**config.mk**
```make
export PLATFORM = asap7
export DESIGN_NAME = keypad_matrix_loader
export DESIGN_NICKNAME = d
export VERILOG_FILES = /design/src/rtl/keypad_matrix_loader.sv
export SDC_FILE = /design/constraint.sdc
export NUM_CORES = 1
export LEC_CHECK = 0
export BUFFER_PORTS_ARGS = -buffer_cell BUFx2_ASAP7_75t_R
export CAP_MARGIN = 10
export CORE_ASPECT_RATIO = 2
export CORE_MARGIN = 1
export CORE_UTILIZATION = 42
export CORNER = WC
export CTS_BUF_LIST = BUFx4_ASAP7_75t_R BUFx8_ASAP7_75t_R
export DETAILED_ROUTE_END_ITERATION = 16
export GPL_ROUTABILITY_DRIVEN = 0
export MAX_ROUTING_LAYER = M5
export PLACE_DENSITY = 0.7
export SYNTH_ARGS = -nofsm -noshare
export SYNTH_HDL_FRONTEND = slang
export SYNTH_SLANG_ARGS = --single-unit
```
**constraint.sdc**
```tcl
# times in ps, capacitances in fF
create_clock -name clock -period 1660 [get_ports clock]
set_clock_uncertainty 10 [all_clocks]
set_input_delay 249 -clock clock [delete_from_list [all_inputs] [get_ports clock]]
set_output_delay 249 -clock clock [all_outputs]
set_load 0.5 [all_outputs]
```
**src/rtl/keypad_matrix_loader.sv**
```systemverilog
// Keypad-driven loader for an S x F signed X matrix plus S-element y vector.
// Optional build macro KEYPAD_SIGN_EN enables the 0xA sign-toggle key.
module keypad_matrix_loader #(
    parameter int unsigned ELEM_WIDTH      = 14,
    parameter int unsigned NUM_SAMPLES     = 3,
    parameter int unsigned NUM_FEATURES    = 2,
    parameter int unsigned MAX_DIGITS      = 3,
    parameter int unsigned DEBOUNCE_CYCLES = 4
) (
    input  logic                                              clock,
    input  logic                                              reset,
    input  logic [3:0]                                        key_code_i,
    input  logic                                              key_pressed_i,
    input  logic                                              matrix_ready_i,
    output logic [NUM_SAMPLES*NUM_FEATURES*ELEM_WIDTH-1:0]    x_flat_o,
    output logic [NUM_SAMPLES*ELEM_WIDTH-1:0]                 y_flat_o,
    output logic                                              matrix_valid_o,
    output logic signed [ELEM_WIDTH-1:0]                      entry_value_o,
    output logic [$clog2(NUM_SAMPLES*(NUM_FEATURES+1)+1)-1:0] elem_index_o,
    output logic                                              input_error_o
);

    localparam int unsigned NUM_X     = NUM_SAMPLES * NUM_FEATURES;
    localparam int unsigned NUM_ELEMS = NUM_SAMPLES * (NUM_FEATURES + 1);
    localparam int unsigned IDX_W     = $clog2(NUM_ELEMS + 1);
    localparam int unsigned DB_W      = $clog2(DEBOUNCE_CYCLES + 1);
    localparam int unsigned DIG_W     = $clog2(MAX_DIGITS + 1);
    // Wide enough to hold mag*10+9 before the range check.
    localparam int unsigned ACC_W     = ELEM_WIDTH + 4;

    localparam logic [ACC_W-1:0] MaxMag = (ACC_W'(1) << (ELEM_WIDTH - 1)) - ACC_W'(1);

    localparam logic [3:0] KeyClear = 4'hB;
    localparam logic [3:0] KeyDone  = 4'hD;
    localparam logic [3:0] KeyEnter = 4'hE;

    localparam logic [1:0] StCollect = 2'd0;
    localparam logic [1:0] StHold    = 2'd1;
    localparam logic [1:0] StPresent = 2'd2;

    logic [DB_W-1:0]       db_cnt_q, db_cnt_d, db_run;
    logic [3:0]            db_code_q, db_code_d;
    logic                  armed_q, armed_d;
    logic                  key_fire;

    logic [1:0]            state_q, state_d;
    logic [ELEM_WIDTH-1:0] mag_q, mag_d;
    logic [DIG_W-1:0]      dig_q, dig_d;
    logic [IDX_W-1:0]      idx_q, idx_d;
    logic                  err_q, err_d;
    logic [ELEM_WIDTH-1:0] slot_q [NUM_ELEMS];
    logic [ELEM_WIDTH-1:0] slot_d [NUM_ELEMS];
    logic [ACC_W-1:0]      acc_next;
    logic [ELEM_WIDTH-1:0] entry_val;
    logic                  acc_clr;

    // Debounce: armed keys fire after a stable run; disarmed keys re-arm after a quiet run.
    always_comb begin
        db_cnt_d  = db_cnt_q;
        db_code_d = db_code_q;
        armed_d   = armed_q;
        db_run    = '0;
        key_fire  = 1'b0;
        if (armed_q) begin
            if (key_pressed_i) begin
                if ((db_cnt_q != '0) && (key_code_i == db_code_q)) begin
                    db_run = db_cnt_q + DB_W'(1);
                end else begin
                    db_run = DB_W'(1);
                end
                db_code_d = key_code_i;
                if (db_run == DB_W'(DEBOUNCE_CYCLES)) begin
                    key_fire = 1'b1;
                    armed_d  = 1'b0;
                    db_cnt_d = '0;
                end else begin
                    db_cnt_d = db_run;
                end
            end else begin
                db_cnt_d = '0;
            end
        end else begin
            if (!key_pressed_i) begin
                db_run = db_cnt_q + DB_W'(1);
                if (db_run == DB_W'(DEBOUNCE_CYCLES)) begin
                    armed_d  = 1'b1;
                    db_cnt_d = '0;
                end else begin
                    db_cnt_d = db_run;
                end
            end else begin
                db_cnt_d = '0;
            end
        end
    end

    assign acc_next = ACC_W'(mag_q) * ACC_W'(10) + ACC_W'(key_code_i);

    always_comb begin
        state_d = state_q;
        mag_d   = mag_q;
        dig_d   = dig_q;
        idx_d   = idx_q;
        slot_d  = slot_q;
        err_d   = 1'b0;
        acc_clr = 1'b0;
        case (state_q)
            StCollect: begin
                if (key_fire) begin
                    if (key_code_i <= 4'd9) begin
                        if ((dig_q == DIG_W'(MAX_DIGITS)) || (acc_next > MaxMag)) begin
                            err_d = 1'b1;
                        end else begin
                            mag_d = acc_next[ELEM_WIDTH-1:0];
                            dig_d = dig_q + DIG_W'(1);
                        end
                    end else begin
                        case (key_code_i)
                            KeyClear: acc_clr = 1'b1;
                            KeyEnter: begin
                                slot_d[idx_q] = entry_val;
                                acc_clr       = 1'b1;
                                idx_d         = idx_q + IDX_W'(1);
                                if (idx_q == IDX_W'(NUM_ELEMS - 1)) begin
                                    state_d = StHold;
                                end
                            end
                            KeyDone:  err_d = 1'b1;
                            default:  ;
                        endcase
                    end
                end
            end
            StHold: begin
                if (key_fire) begin
                    if (key_code_i == KeyDone) begin
                        state_d = StPresent;
                    end else if (key_code_i == KeyClear) begin
                        for (int k = 0; k < NUM_ELEMS; k++) begin
                            slot_d[k] = '0;
                        end
                        idx_d   = '0;
                        acc_clr = 1'b1;
                        state_d = StCollect;
                    end
                end
            end
            StPresent: begin
                if (matrix_ready_i) begin
                    state_d = StCollect;
                    idx_d   = '0;
                end
            end
            default: state_d = StCollect;
        endcase
        if (acc_clr) begin
            mag_d = '0;
            dig_d = '0;
        end
    end

`ifdef KEYPAD_SIGN_EN
    localparam logic [3:0] KeySign = 4'hA;

    logic sign_q, sign_d;

    always_comb begin
        sign_d = sign_q;
        if (acc_clr) begin
            sign_d = 1'b0;
        end else if (key_fire && (state_q == StCollect) && (key_code_i == KeySign)) begin
            sign_d = ~sign_q;
        end
    end

    always_ff @(posedge clock or posedge reset) begin
        if (reset) begin
            sign_q <= 1'b0;
        end else begin
            sign_q <= sign_d;
        end
    end

    // Negating a zero magnitude yields zero, so -0 never reaches a slot.
    assign entry_val = sign_q ? (-mag_q) : mag_q;
`else
    assign entry_val = mag_q;
`endif

    always_ff @(posedge clock or posedge reset) begin
        if (reset) begin
            db_cnt_q  <= '0;
            db_code_q <= '0;
            armed_q   <= 1'b0;
            state_q   <= StCollect;
            mag_q     <= '0;
            dig_q     <= '0;
            idx_q     <= '0;
            err_q     <= 1'b0;
            slot_q    <= '{default: '0};
        end else begin
            db_cnt_q  <= db_cnt_d;
            db_code_q <= db_code_d;
            armed_q   <= armed_d;
            state_q   <= state_d;
            mag_q     <= mag_d;
            dig_q     <= dig_d;
            idx_q     <= idx_d;
            err_q     <= err_d;
            slot_q    <= slot_d;
        end
    end

    always_comb begin
        x_flat_o = '0;
        y_flat_o = '0;
        for (int k = 0; k < NUM_X; k++) begin
            x_flat_o[k*ELEM_WIDTH +: ELEM_WIDTH] = slot_q[k];
        end
        for (int s = 0; s < NUM_SAMPLES; s++) begin
            y_flat_o[s*ELEM_WIDTH +: ELEM_WIDTH] = slot_q[NUM_X + s];
        end
    end

    assign matrix_valid_o = (state_q == StPresent);
    assign entry_value_o  = entry_val;
    assign elem_index_o   = idx_q;
    assign input_error_o  = err_q;

endmodule

```
==> flow_summary.yaml, run 1 <==
worst_setup_path:
  slowest_delay_ps: 158
  end_kind: "flop"
  r2r_slack_ps: 717
  startpoint_type: "flop"
  crit_required_ps: 1712
  crit_fanout: 17
  path_cells: "XOR2x2 -> AND2x2 -> FAx1 -> NOR2x1 -> AO22x1 -> AO22x1 -> OA21x2 -> NOR2x1 -> OA31x2 -> XNOR2x2 -> OR4x1 -> NOR3x2 -> AO22x2"
  crit_type: "reg2reg"
  slowest_stage: "DFFASRHQNx1"
  crit_arrival_ps: 995
pwr:
  powerDensity_nw_per_um2: 1090
  power.leakage_nw: 1660
  ir_drop_v: 0.000439
clock_tree:
  cts_buffers: 17
  cts_buffer_depth: 2
  htree_levels: 4
  clkSlewWorstSetupHoldPaths_ps: 27
  worstSkewPairLatency_ps: 94
  postCtsHoldBufs: 0
  cts_tree: "done"
  clock-sinks: 157
  cts_resized: 0
  root_buffer: "BUFx8"
  postCtsSetupBuffers: 0
timing:
  setup_tns_ps: 0
  rsz0062_at_grt: "no"
  tightest_slew_ps: 268
  setup_viol: 0
  slew_violations: 0
  min_period_ps: 943
  max_freq_ghz: 1.06
  hold_violations: 0
  post-route-period-util: 0.568
  hold_ws_ps: 73.9
  slew_headroom: 0.163
synth:
  netlist.area_leader.share: 0.470
  synthFlopType: "DFFASRHQNx1"
  synth.distinct_cells: 43
  ys_ff_latch: 157
  yosys-top-cells-area: "DFFASRHQNx1, OAI22x1, INVx1"
  synth_largest_area_cell: "DFFASRHQNx1"
  synth_warnings: 1
  async_flop_share: 1.00
  syn_inst: 848
  syn-cell-area_um2: 126
  seq_area_frac_synth: 0.470
  avgSynthCellArea_um2: 0.149
floorplan:
  io_pins: 154
  die_width_um: 14.3
  die_h_um: 26.5
  start_util: 0.427
  core_um2: 297
  core.rowCount: 90
  die_area_um2: 379
min_path:
  hold_class: "reg2reg"
placement:
  hpwl_mm: 2.21
  portBuffers: 153
grt:
  grt_usage: 0.125
  grt_overflow: 0
  grt_start_max_net_pins: 83
  grt_pass1_wl_mm: 4.54
  grt_pass1_vias: 7915
route:
  drt-initial-drc-count: 209
  wl_per_cell_um: 2.28
  wirelength_mm: 2.96
  via_per_inst: 6.60
  wl_m2_um: 994
  wl_m3_mm: 1.66
  firstDrtPassIters: 4
  num_vias: 8579
  wl_m4_um: 215
  route.detailed.drc: 0
  final_antenna_net_count: 0
finish:
  seqCellArea_um2: 59.5
  diodes: 0
  area_growth_pct: 17.6
  drive_gt1_frac: 0.307
  multi_input_area_um2: 52.1
  fin_nets: 1119
  num-fill-cells: 1579
run:
  drv_cap: 0
run_status:
  run_status: "completed"
==> sequential cells by signal, summed over array words and instances, names as in the netlist <==
signal / cells
dig_q: 2
armed_q: 1
db_code_q: 4
state_q: 2
x_flat_o: 84
db_cnt_q: 3
input_error_o: 1
elem_index_o: 4
y_flat_o: 42
entry_value_o: 14
==> worst paths after layout <==
check	from	end	cells after the start
max	entry_value_o[3]$_DFFE_PP0P_	entry_value_o[12]$_DFFE_PP0P_	13
min	x_flat_o[49]$_DFFE_PP0P_	x_flat_o[49]$_DFFE_PP0P_	1
max reg2reg	entry_value_o[3]$_DFFE_PP0P_	entry_value_o[12]$_DFFE_PP0P_	13
min reg2reg	x_flat_o[49]$_DFFE_PP0P_	x_flat_o[49]$_DFFE_PP0P_	1
max in group asynchronous	reset	y_flat_o[15]$_DFFE_PP0P_	4
min in group asynchronous	reset	x_flat_o[50]$_DFFE_PP0P_	2
==> cell usage after synthesis, types with 2 or more instances <==
master,n
INVx1,177
DFFASRHQNx1,157
OAI22x1,128
BUFx2,48
OA21x2,34
AO21x1,26
OR2x2,26
BUFx3,23
NAND2x1,22
NOR2x1,22
XNOR2x2,22
XOR2x2,20
OR3x1,19
AND2x2,17
AND3x1,15
OAI21x1,13
OR4x1,10
AOI21x1,7
OA211x2,7
AND4x1,6
BUFx6f,5
INVx2,5
MAJx2,5
FAx1,4
AO22x1,3
AO32x1,3
BUFx4f,3
XNOR2x1,3
AO221x1,2
AOI211x1,2
OA22x2,2
==> final cells by class <==
cell class	count	share of cell area
multi-input cells	428	0.350
tie cells	157	0.0461
flip-flops and latches	157	0.400
clock inverters	13	0.0116
well taps	180	0.0353
repair buffers	164	0.0806
clock buffers	19	0.0223
inverters	182	0.0543
==> cell families after synthesis <==
family,share of synthesized area
AOI/OAI and AO/OA,0.240
xor gates and xnor gates,0.0574
adders and majority gates,0.0116
buffers and inverters,0.118
DFF,0.470
other,0.000346
and+or+nand+nor,0.102
==> per-stage QoR <==
| stage | power (mW) | setup WS (ps) | instance area (µm²) | utilization | cells |
|---|---|---|---|---|---|
| after floorplan | 0.0932 | 649 | 133 | - | 1004 |
| after global placement | 0.0937 | 723 | 144 | 0.485 | 1268 |
| after detailed placement | 0.0938 | 720 | 144 | 0.485 | 1268 |
| after CTS | 0.162 | 716 | 149 | 0.502 | 1300 |
| after global routing | 0.166 | 686 | 149 | 0.502 | 1300 |
| final | 0.162 | 717 | 149 | 0.502 | 1300 |
==> layer usage <==
layer | track usage | part of all wire | up-vias
M2 | 0.196 | 0.34 | 4907
M3 | 0.220 | 0.56 | 490
M1 | - | - | 3104
M5 | 0.0269 | 0.030 | 0
M6 | - | 0 | 0
M4 | 0.0216 | 0.073 | 78
M7 | - | 0 | -
==> where the power goes <==
group	switching, mW	internal [mW]
registers	0.000827	0.0752
clock network	0.0353	0.0341
logic	0.00833	0.00609
==> worst max-delay path, delay by kind of cell (launching register included) <==
kind | cells | cell delay [ps]
compound gates | 5 | 230
xor+xnor | 2 | 122
flops | 1 | 158
simple gates | 5 | 316
fa+ha+maj | 1 | 68
==> cell usage in the layout, fill, tap and decap left out, types with 15 or more instances in the layout <==
| cell | Yosys | layout |
|---|---|---|
| NOR2x1 | 22 | 22 |
| BUFx2 | 48 | 163 |
| AND2x2 | 17 | 17 |
| DFFASRHQNx1 | 157 | 157 |
| OA21x2 | 34 | 34 |
| XNOR2x2 | 22 | 22 |
| NAND2x1 | 22 | 22 |
| OR3x1 | 19 | 19 |
| TIEHIx1 | 1 | 157 |
| OR2x2 | 26 | 26 |
| INVx1 | 177 | 176 |
| BUFx8 | 0 | 19 |
| AND3x1 | 15 | 15 |
| XOR2x2 | 20 | 20 |
| AO21x1 | 26 | 26 |
| OAI22x1 | 128 | 128 |
No activity file was read; power rests on OpenSTA's default activity.
==> inputs of run 2 (changes only) <==
ABC_AREA = 1   (was unset)
PLACE_DENSITY = 0.69   (was 0.7)
clock period = 900 ps   (was 1660 ps; I/O delays follow)
==> flow_summary.yaml, run 2 <==
route:
  route.detailed.drc: 0
  firstDrtPassIters: 4
  via_per_inst: 6.42
  wl_per_cell_um: 2.20
  wl_m3_mm: 1.71
  wl_m4_um: 238
  final_antenna_net_count: 0
  num_vias: 8821
  wirelength_mm: 3.02
  drt-initial-drc-count: 148
  wl_m2_um: 981
finish:
  area_growth_pct: 20.5
  drive_gt1_frac: 0.247
  layout_common_cells: "INVx1, BUFx2, DFFASRHQNx1, TIEHIx1, AO22x1"
  diodes: 0
  fin_util: 0.512
  fin_nets: 1190
  largest_reg_flops: 84
  mostFrequentLayoutCell: "INVx1"
worst_setup_path:
  crit_fanout: 14
  r2r_start: "entry_value_o[2]$_DFFE_PP0P_"
  crit_type: "reg2reg"
  crit_required_ps: 945
  reg2reg_depth: 15
  end_kind: "flop"
  rr_endpoint: "entry_value_o[7]$_DFFE_PP0P_"
  r2r_slack_ps: 116
  crit_arrival_ps: 829
  startpoint_type: "flop"
min_path:
  hold_class: "in2reg"
  holdPathStages: 3
  min_to: "state_q[1]$_DFFE_PP0P_"
  hold_start: "matrix_ready_i"
floorplan:
  start_util: 0.425
  die_area_um2: 386
  core_um2: 304
  die_h_um: 26.8
  die_width_um: 14.4
  core.rowCount: 91
  io_pins: 154
clock_tree:
  postCtsHoldBufs: 0
  cts_buffer_depth: 2
  clkSlewWorstSetupHoldPaths_ps: 30
  cts_buffers: 17
  cts_resized: 0
  postCtsSetupBuffers: 0
  worstSkewPairLatency_ps: 94
  clock-sinks: 157
  cts_tree: "done"
  htree_levels: 4
  root_buffer: "BUFx8"
run_status:
  run_status: "completed"
pwr:
  ir_drop_v: 0.00124
  clock_power_share: 0.274
  p_comb_frac: 0.357
  power.leakage_nw: 1580
  sequentialPowerShare: 0.369
  net-switching-power_mw: 0.187
  intPower_mw: 0.311
  switching_share: 0.374
  powerDensity_nw_per_um2: 3210
synth:
  yosysMostFrequentCell: "INVx1"
  synth.distinct_cells: 38
  avgSynthCellArea_um2: 0.146
  netlist.area_leader.share: 0.461
  synth_largest_area_cell: "DFFASRHQNx1"
  seq_area_frac_synth: 0.461
  syn-cell-area_um2: 129
  ys_ff_latch: 157
  synthTopCellsByCount: "INVx1, DFFASRHQNx1, AO22x1"
  synthFlopType: "DFFASRHQNx1"
  yosys-top-cells-area: "DFFASRHQNx1, AO22x1, INVx1"
  synth_warnings: 1
  syn_inst: 883
  async_flop_share: 1.00
timing:
  post-route-period-util: 0.872
  setup_tns_ps: 0
  slew_headroom: 0.209
  rsz0062_at_grt: "no"
  slew_violations: 0
  max_freq_ghz: 1.27
  min_period_ps: 784
  hold_violations: 0
  setup_viol: 0
  tightest_slew_ps: 253
grt:
  grt_start_max_net_pins: 63
  grt_pass1_wl_mm: 4.58
  grt_usage: 0.124
  grt_pass1_vias: 8007
  grt_overflow: 0
placement:
  hpwl_mm: 2.34
  portBuffers: 153
run:
  drv_cap: 0
## run 2: changes by cell type in the layout (fill, tap and decap cells not counted), moves of 10 or more
cell	delta
OA21x2	-28
OAI21x1	+25
NOR2x1	+53
NAND2x1	+15
OR3x1	-14
XOR2x2	+10
INVx1	+27
AO22x1	+124
OAI22x1	-127
OR2x2	-26
AOI21x1	+18
NAND3x1	+18
## run 2: layer usage
| metal | GRT usage | share of wire | vias to the layer above |
|---|---|---|---|
| M1 | - | - | 3228 |
| M2 | 0.192 | 0.33 | 4996 |
| M3 | 0.220 | 0.57 | 514 |
| M4 | 0.0220 | 0.079 | 83 |
| M5 | 0.0248 | 0.028 | 0 |
| M6 | - | 0 | 0 |
| M7 | - | 0 | - |
## run 2: power by group through the flow
stage	Combinational (mW)	Sequential, mW	Clock [mW]
global route	0.190	0.186	0.143
detailed placement	0.179	0.188	0
floorplan	0.126	0.187	0
CTS	0.180	0.185	0.138
finish	0.178	0.185	0.137
global placement	0.178	0.187	0
## run 2: final cells by class
cell class,instances,area [µm²]
fillers,1617,148
flip-flops and latches,157,59.5
multi-input cells,467,55.5
repair buffers,163,11.9
inverters,215,9.64
tie cells,157,6.87
well taps,182,5.31
clock inverters,15,3.73
clock buffers,17,2.97
## run 2: worst max-delay path, cell delays in order, from the launching register on
cell and delay, ps:
DFFASRHQNx1 129, NOR2x1 51, INVx1 42, NOR2x1 29, FAx1 50, INVx1 55
OAI21x1 28, OAI21x1 47, AOI21x1 33, XOR2x2 63, INVx1 24, NOR3x1 30
AOI21x1 27, NAND3x2 33, NAND2x2 60, OAI21x1 29
## run 2: metrics by stage
stage	cell area (µm²)	instances	hold slack (ps)	setup slack, ps	power (mW)
5_1_grt	155	1373	66.2	72.4	0.519
3_5_place_dp	149	1341	76.2	87.6	0.367
2_1_floorplan	136	1039	69.7	3.00	0.313
3_3_place_gp	149	1341	73.6	91.2	0.365
4_1_cts	155	1373	68.8	106	0.502
6_report	155	1373	69.9	116	0.500
## run 2: how the worst max path moves through the flow
stage	end	depth (start not counted)	startpoint
6_report	entry_value_o[7]$_DFFE_PP0P_	15	entry_value_o[2]$_DFFE_PP0P_
5_1_grt	entry_value_o[7]$_DFFE_PP0P_	15	entry_value_o[2]$_DFFE_PP0P_
4_1_cts	entry_value_o[7]$_DFFE_PP0P_	15	entry_value_o[2]$_DFFE_PP0P_
3_5_place_dp	x_flat_o[23]$_DFFE_PP0P_	12	key_code_i[3]
3_3_place_gp	y_flat_o[9]$_DFFE_PP0P_	12	key_code_i[3]
2_1_floorplan	armed_q$_DFF_PP0_	1	reset
## run 2: logic make-up after synthesis
logic type,Yosys count,synth area share
xor+xnor,49,0.0614
other cells,1,0.000339
flops,157,0.461
fa+ha+maj,6,0.00836
compound gates,223,0.212
simple gates,189,0.149
buf+inv,258,0.108
==> inputs of run 3 (changes only) <==
CORE_UTILIZATION = 50   (was 42)
PLACE_DENSITY = 0.79   (was 0.69)
REMOVE_ABC_BUFFERS = 1   (was unset)
==> flow_summary.yaml, run 3 (same netlist as run 2, synthesis figures left out) <==
timing:
  slew_headroom: 0.281
  setup_tns_ps: 0
  setup_viol: 0
  min_period_ps: 778
  max_freq_ghz: 1.29
  rsz0062_at_grt: "no"
  slew_violations: 0
  fin_ws_ps: 122
  hold_violations: 0
  post-route-period-util: 0.865
  hold_ws_ps: 71.5
  tightest_slew_ps: 230
finish:
  drive_gt1_frac: 0.247
  fin_cells: 1357
  area_growth_pct: 18.8
  layout_common_cells: "INVx1, BUFx2, DFFASRHQNx1, TIEHIx1, AO22x1"
  fin_area_um2: 153
  diodes: 0
  fin_util: 0.606
  largest_reg_flops: 84
  fin_nets: 1190
  num-fill-cells: 1361
  mostFrequentLayoutCell: "INVx1"
pwr:
  ir_drop_v: 0.00284
  powerDensity_nw_per_um2: 3200
  total_power_mw: 0.491
  power.leakage_nw: 1570
worst_setup_path:
  slowest_delay_ps: 129
  startpoint_type: "flop"
  slowest_stage: "DFFASRHQNx1"
  reg2reg_depth: 15
  end_kind: "flop"
  crit_arrival_ps: 824
  critical_path.top_delay_family: "simple AND/OR/NAND/NOR gates"
  crit_buf_inv: 3
  path_cells: "NOR2x1 -> INVx1 -> NOR2x1 -> FAx1 -> INVx1 -> OAI21x1 -> OAI21x1 -> AOI21x1 -> XOR2x2 -> INVx1 -> NOR3x1 -> AOI21x1 -> NAND3x2 -> NAND2x2 -> OAI21x1"
  cp_num_cells: 15
  crit_required_ps: 946
  crit_fanout: 14
  crit_type: "reg2reg"
grt:
  grt_start_max_net_pins: 77
  grt_usage: 0.144
  grt_pass1_vias: 8193
  grt_pass1_wl_mm: 4.50
  grt_overflow: 0
route:
  via_per_inst: 6.51
  num_vias: 8835
  route.detailed.drc: 0
  wirelength_mm: 2.95
  firstDrtPassIters: 4
  wl_per_cell_um: 2.17
  wl_m3_mm: 1.64
  wl_m4_um: 276
  drt-initial-drc-count: 118
  final_antenna_net_count: 0
  wl_m2_um: 874
  top_layer_used: "M5"
run:
  drv_cap: 0
floorplan:
  core.rowCount: 83
  die_area_um2: 330
  start_util: 0.510
  die_h_um: 24.7
  core_um2: 253
  io_pins: 154
  die_width_um: 13.4
clock_tree:
  clock-sinks: 157
  cts_resized: 0
  htree_levels: 4
  clkSlewWorstSetupHoldPaths_ps: 26
  cts_buffer_depth: 2
  postCtsHoldBufs: 0
  postCtsSetupBuffers: 0
  worstSkewPairLatency_ps: 95
  cts_buffers: 17
  root_buffer: "BUFx8"
  cts_tree: "done"
placement:
  placed_area_um2: 148
  hpwl_mm: 2.32
  dp_cells: 1325
  pre_cts_ws_ps: 98.9
  portBuffers: 153
min_path:
  hold_class: "in2reg"
  holdPathStages: 3
run_status:
  run_status: "completed"
-- run 3: cell types whose count changed in the layout (fill, tap and decap cells not counted), sizes merged --
cell	previous run	this run
BUF	180	182
CKINVDC	9	2
INV	221	226
-- run 3: path summary, 6_finish.rpt --
check	from	endpoint	slack (ps)
worst max register to register	entry_value_o[2]$_DFFE_PP0P_	entry_value_o[12]$_DFFE_PP0P_	122
max in group asynchronous	reset	x_flat_o[17]$_DFFE_PP0P_	576
worst min-delay path	matrix_ready_i	state_q[1]$_DFFE_PP0P_	71
min in group asynchronous	reset	x_flat_o[38]$_DFFE_PP0P_	76
worst min register to register	db_cnt_q[1]$_DFF_PP0_	db_cnt_q[1]$_DFF_PP0_	75
worst max-delay path	entry_value_o[2]$_DFFE_PP0P_	entry_value_o[12]$_DFFE_PP0P_	122
-- run 3: area by class of cell --
class | count | area, µm² | area share
sequential | 157 | 59.5 | 0.388
multi-input combinational | 467 | 55.5 | 0.362
timing repair buffer | 163 | 11.9 | 0.0778
inverter | 215 | 9.64 | 0.0628
tie | 157 | 6.87 | 0.0448
tap | 166 | 4.84 | 0.0316
clock buffer | 19 | 3.25 | 0.0212
clock inverter | 13 | 1.76 | 0.0115
-- run 3: per-layer routing --
layer,vias up,track usage
M7,-,-
M6,0,-
M5,0,0.0457
M4,111,0.0277
M3,597,0.253
M2,4901,0.209
M1,3226,-
-- run 3: report_power, final --
group	internal (mW)	total (mW)	switching (mW)
Sequential	0.171	0.185	0.0138
Clock	0.0617	0.127	0.0654
Combinational	0.0794	0.179	0.0989
Total	0.312	0.491	0.178
-- run 3: worst reg2reg max path: stages, from the launching register on --
cell	delay (ps)
DFFASRHQNx1	129
NOR2x1	51
INVx1	42
NOR2x1	29
FAx1	50
INVx1	55
OAI21x1	28
OAI21x1	46
AOI21x1	33
XOR2x2	61
INVx1	23
NOR3x1	31
AOI21x1	28
NAND3x2	33
NAND2x2	64
OAI21x1	30
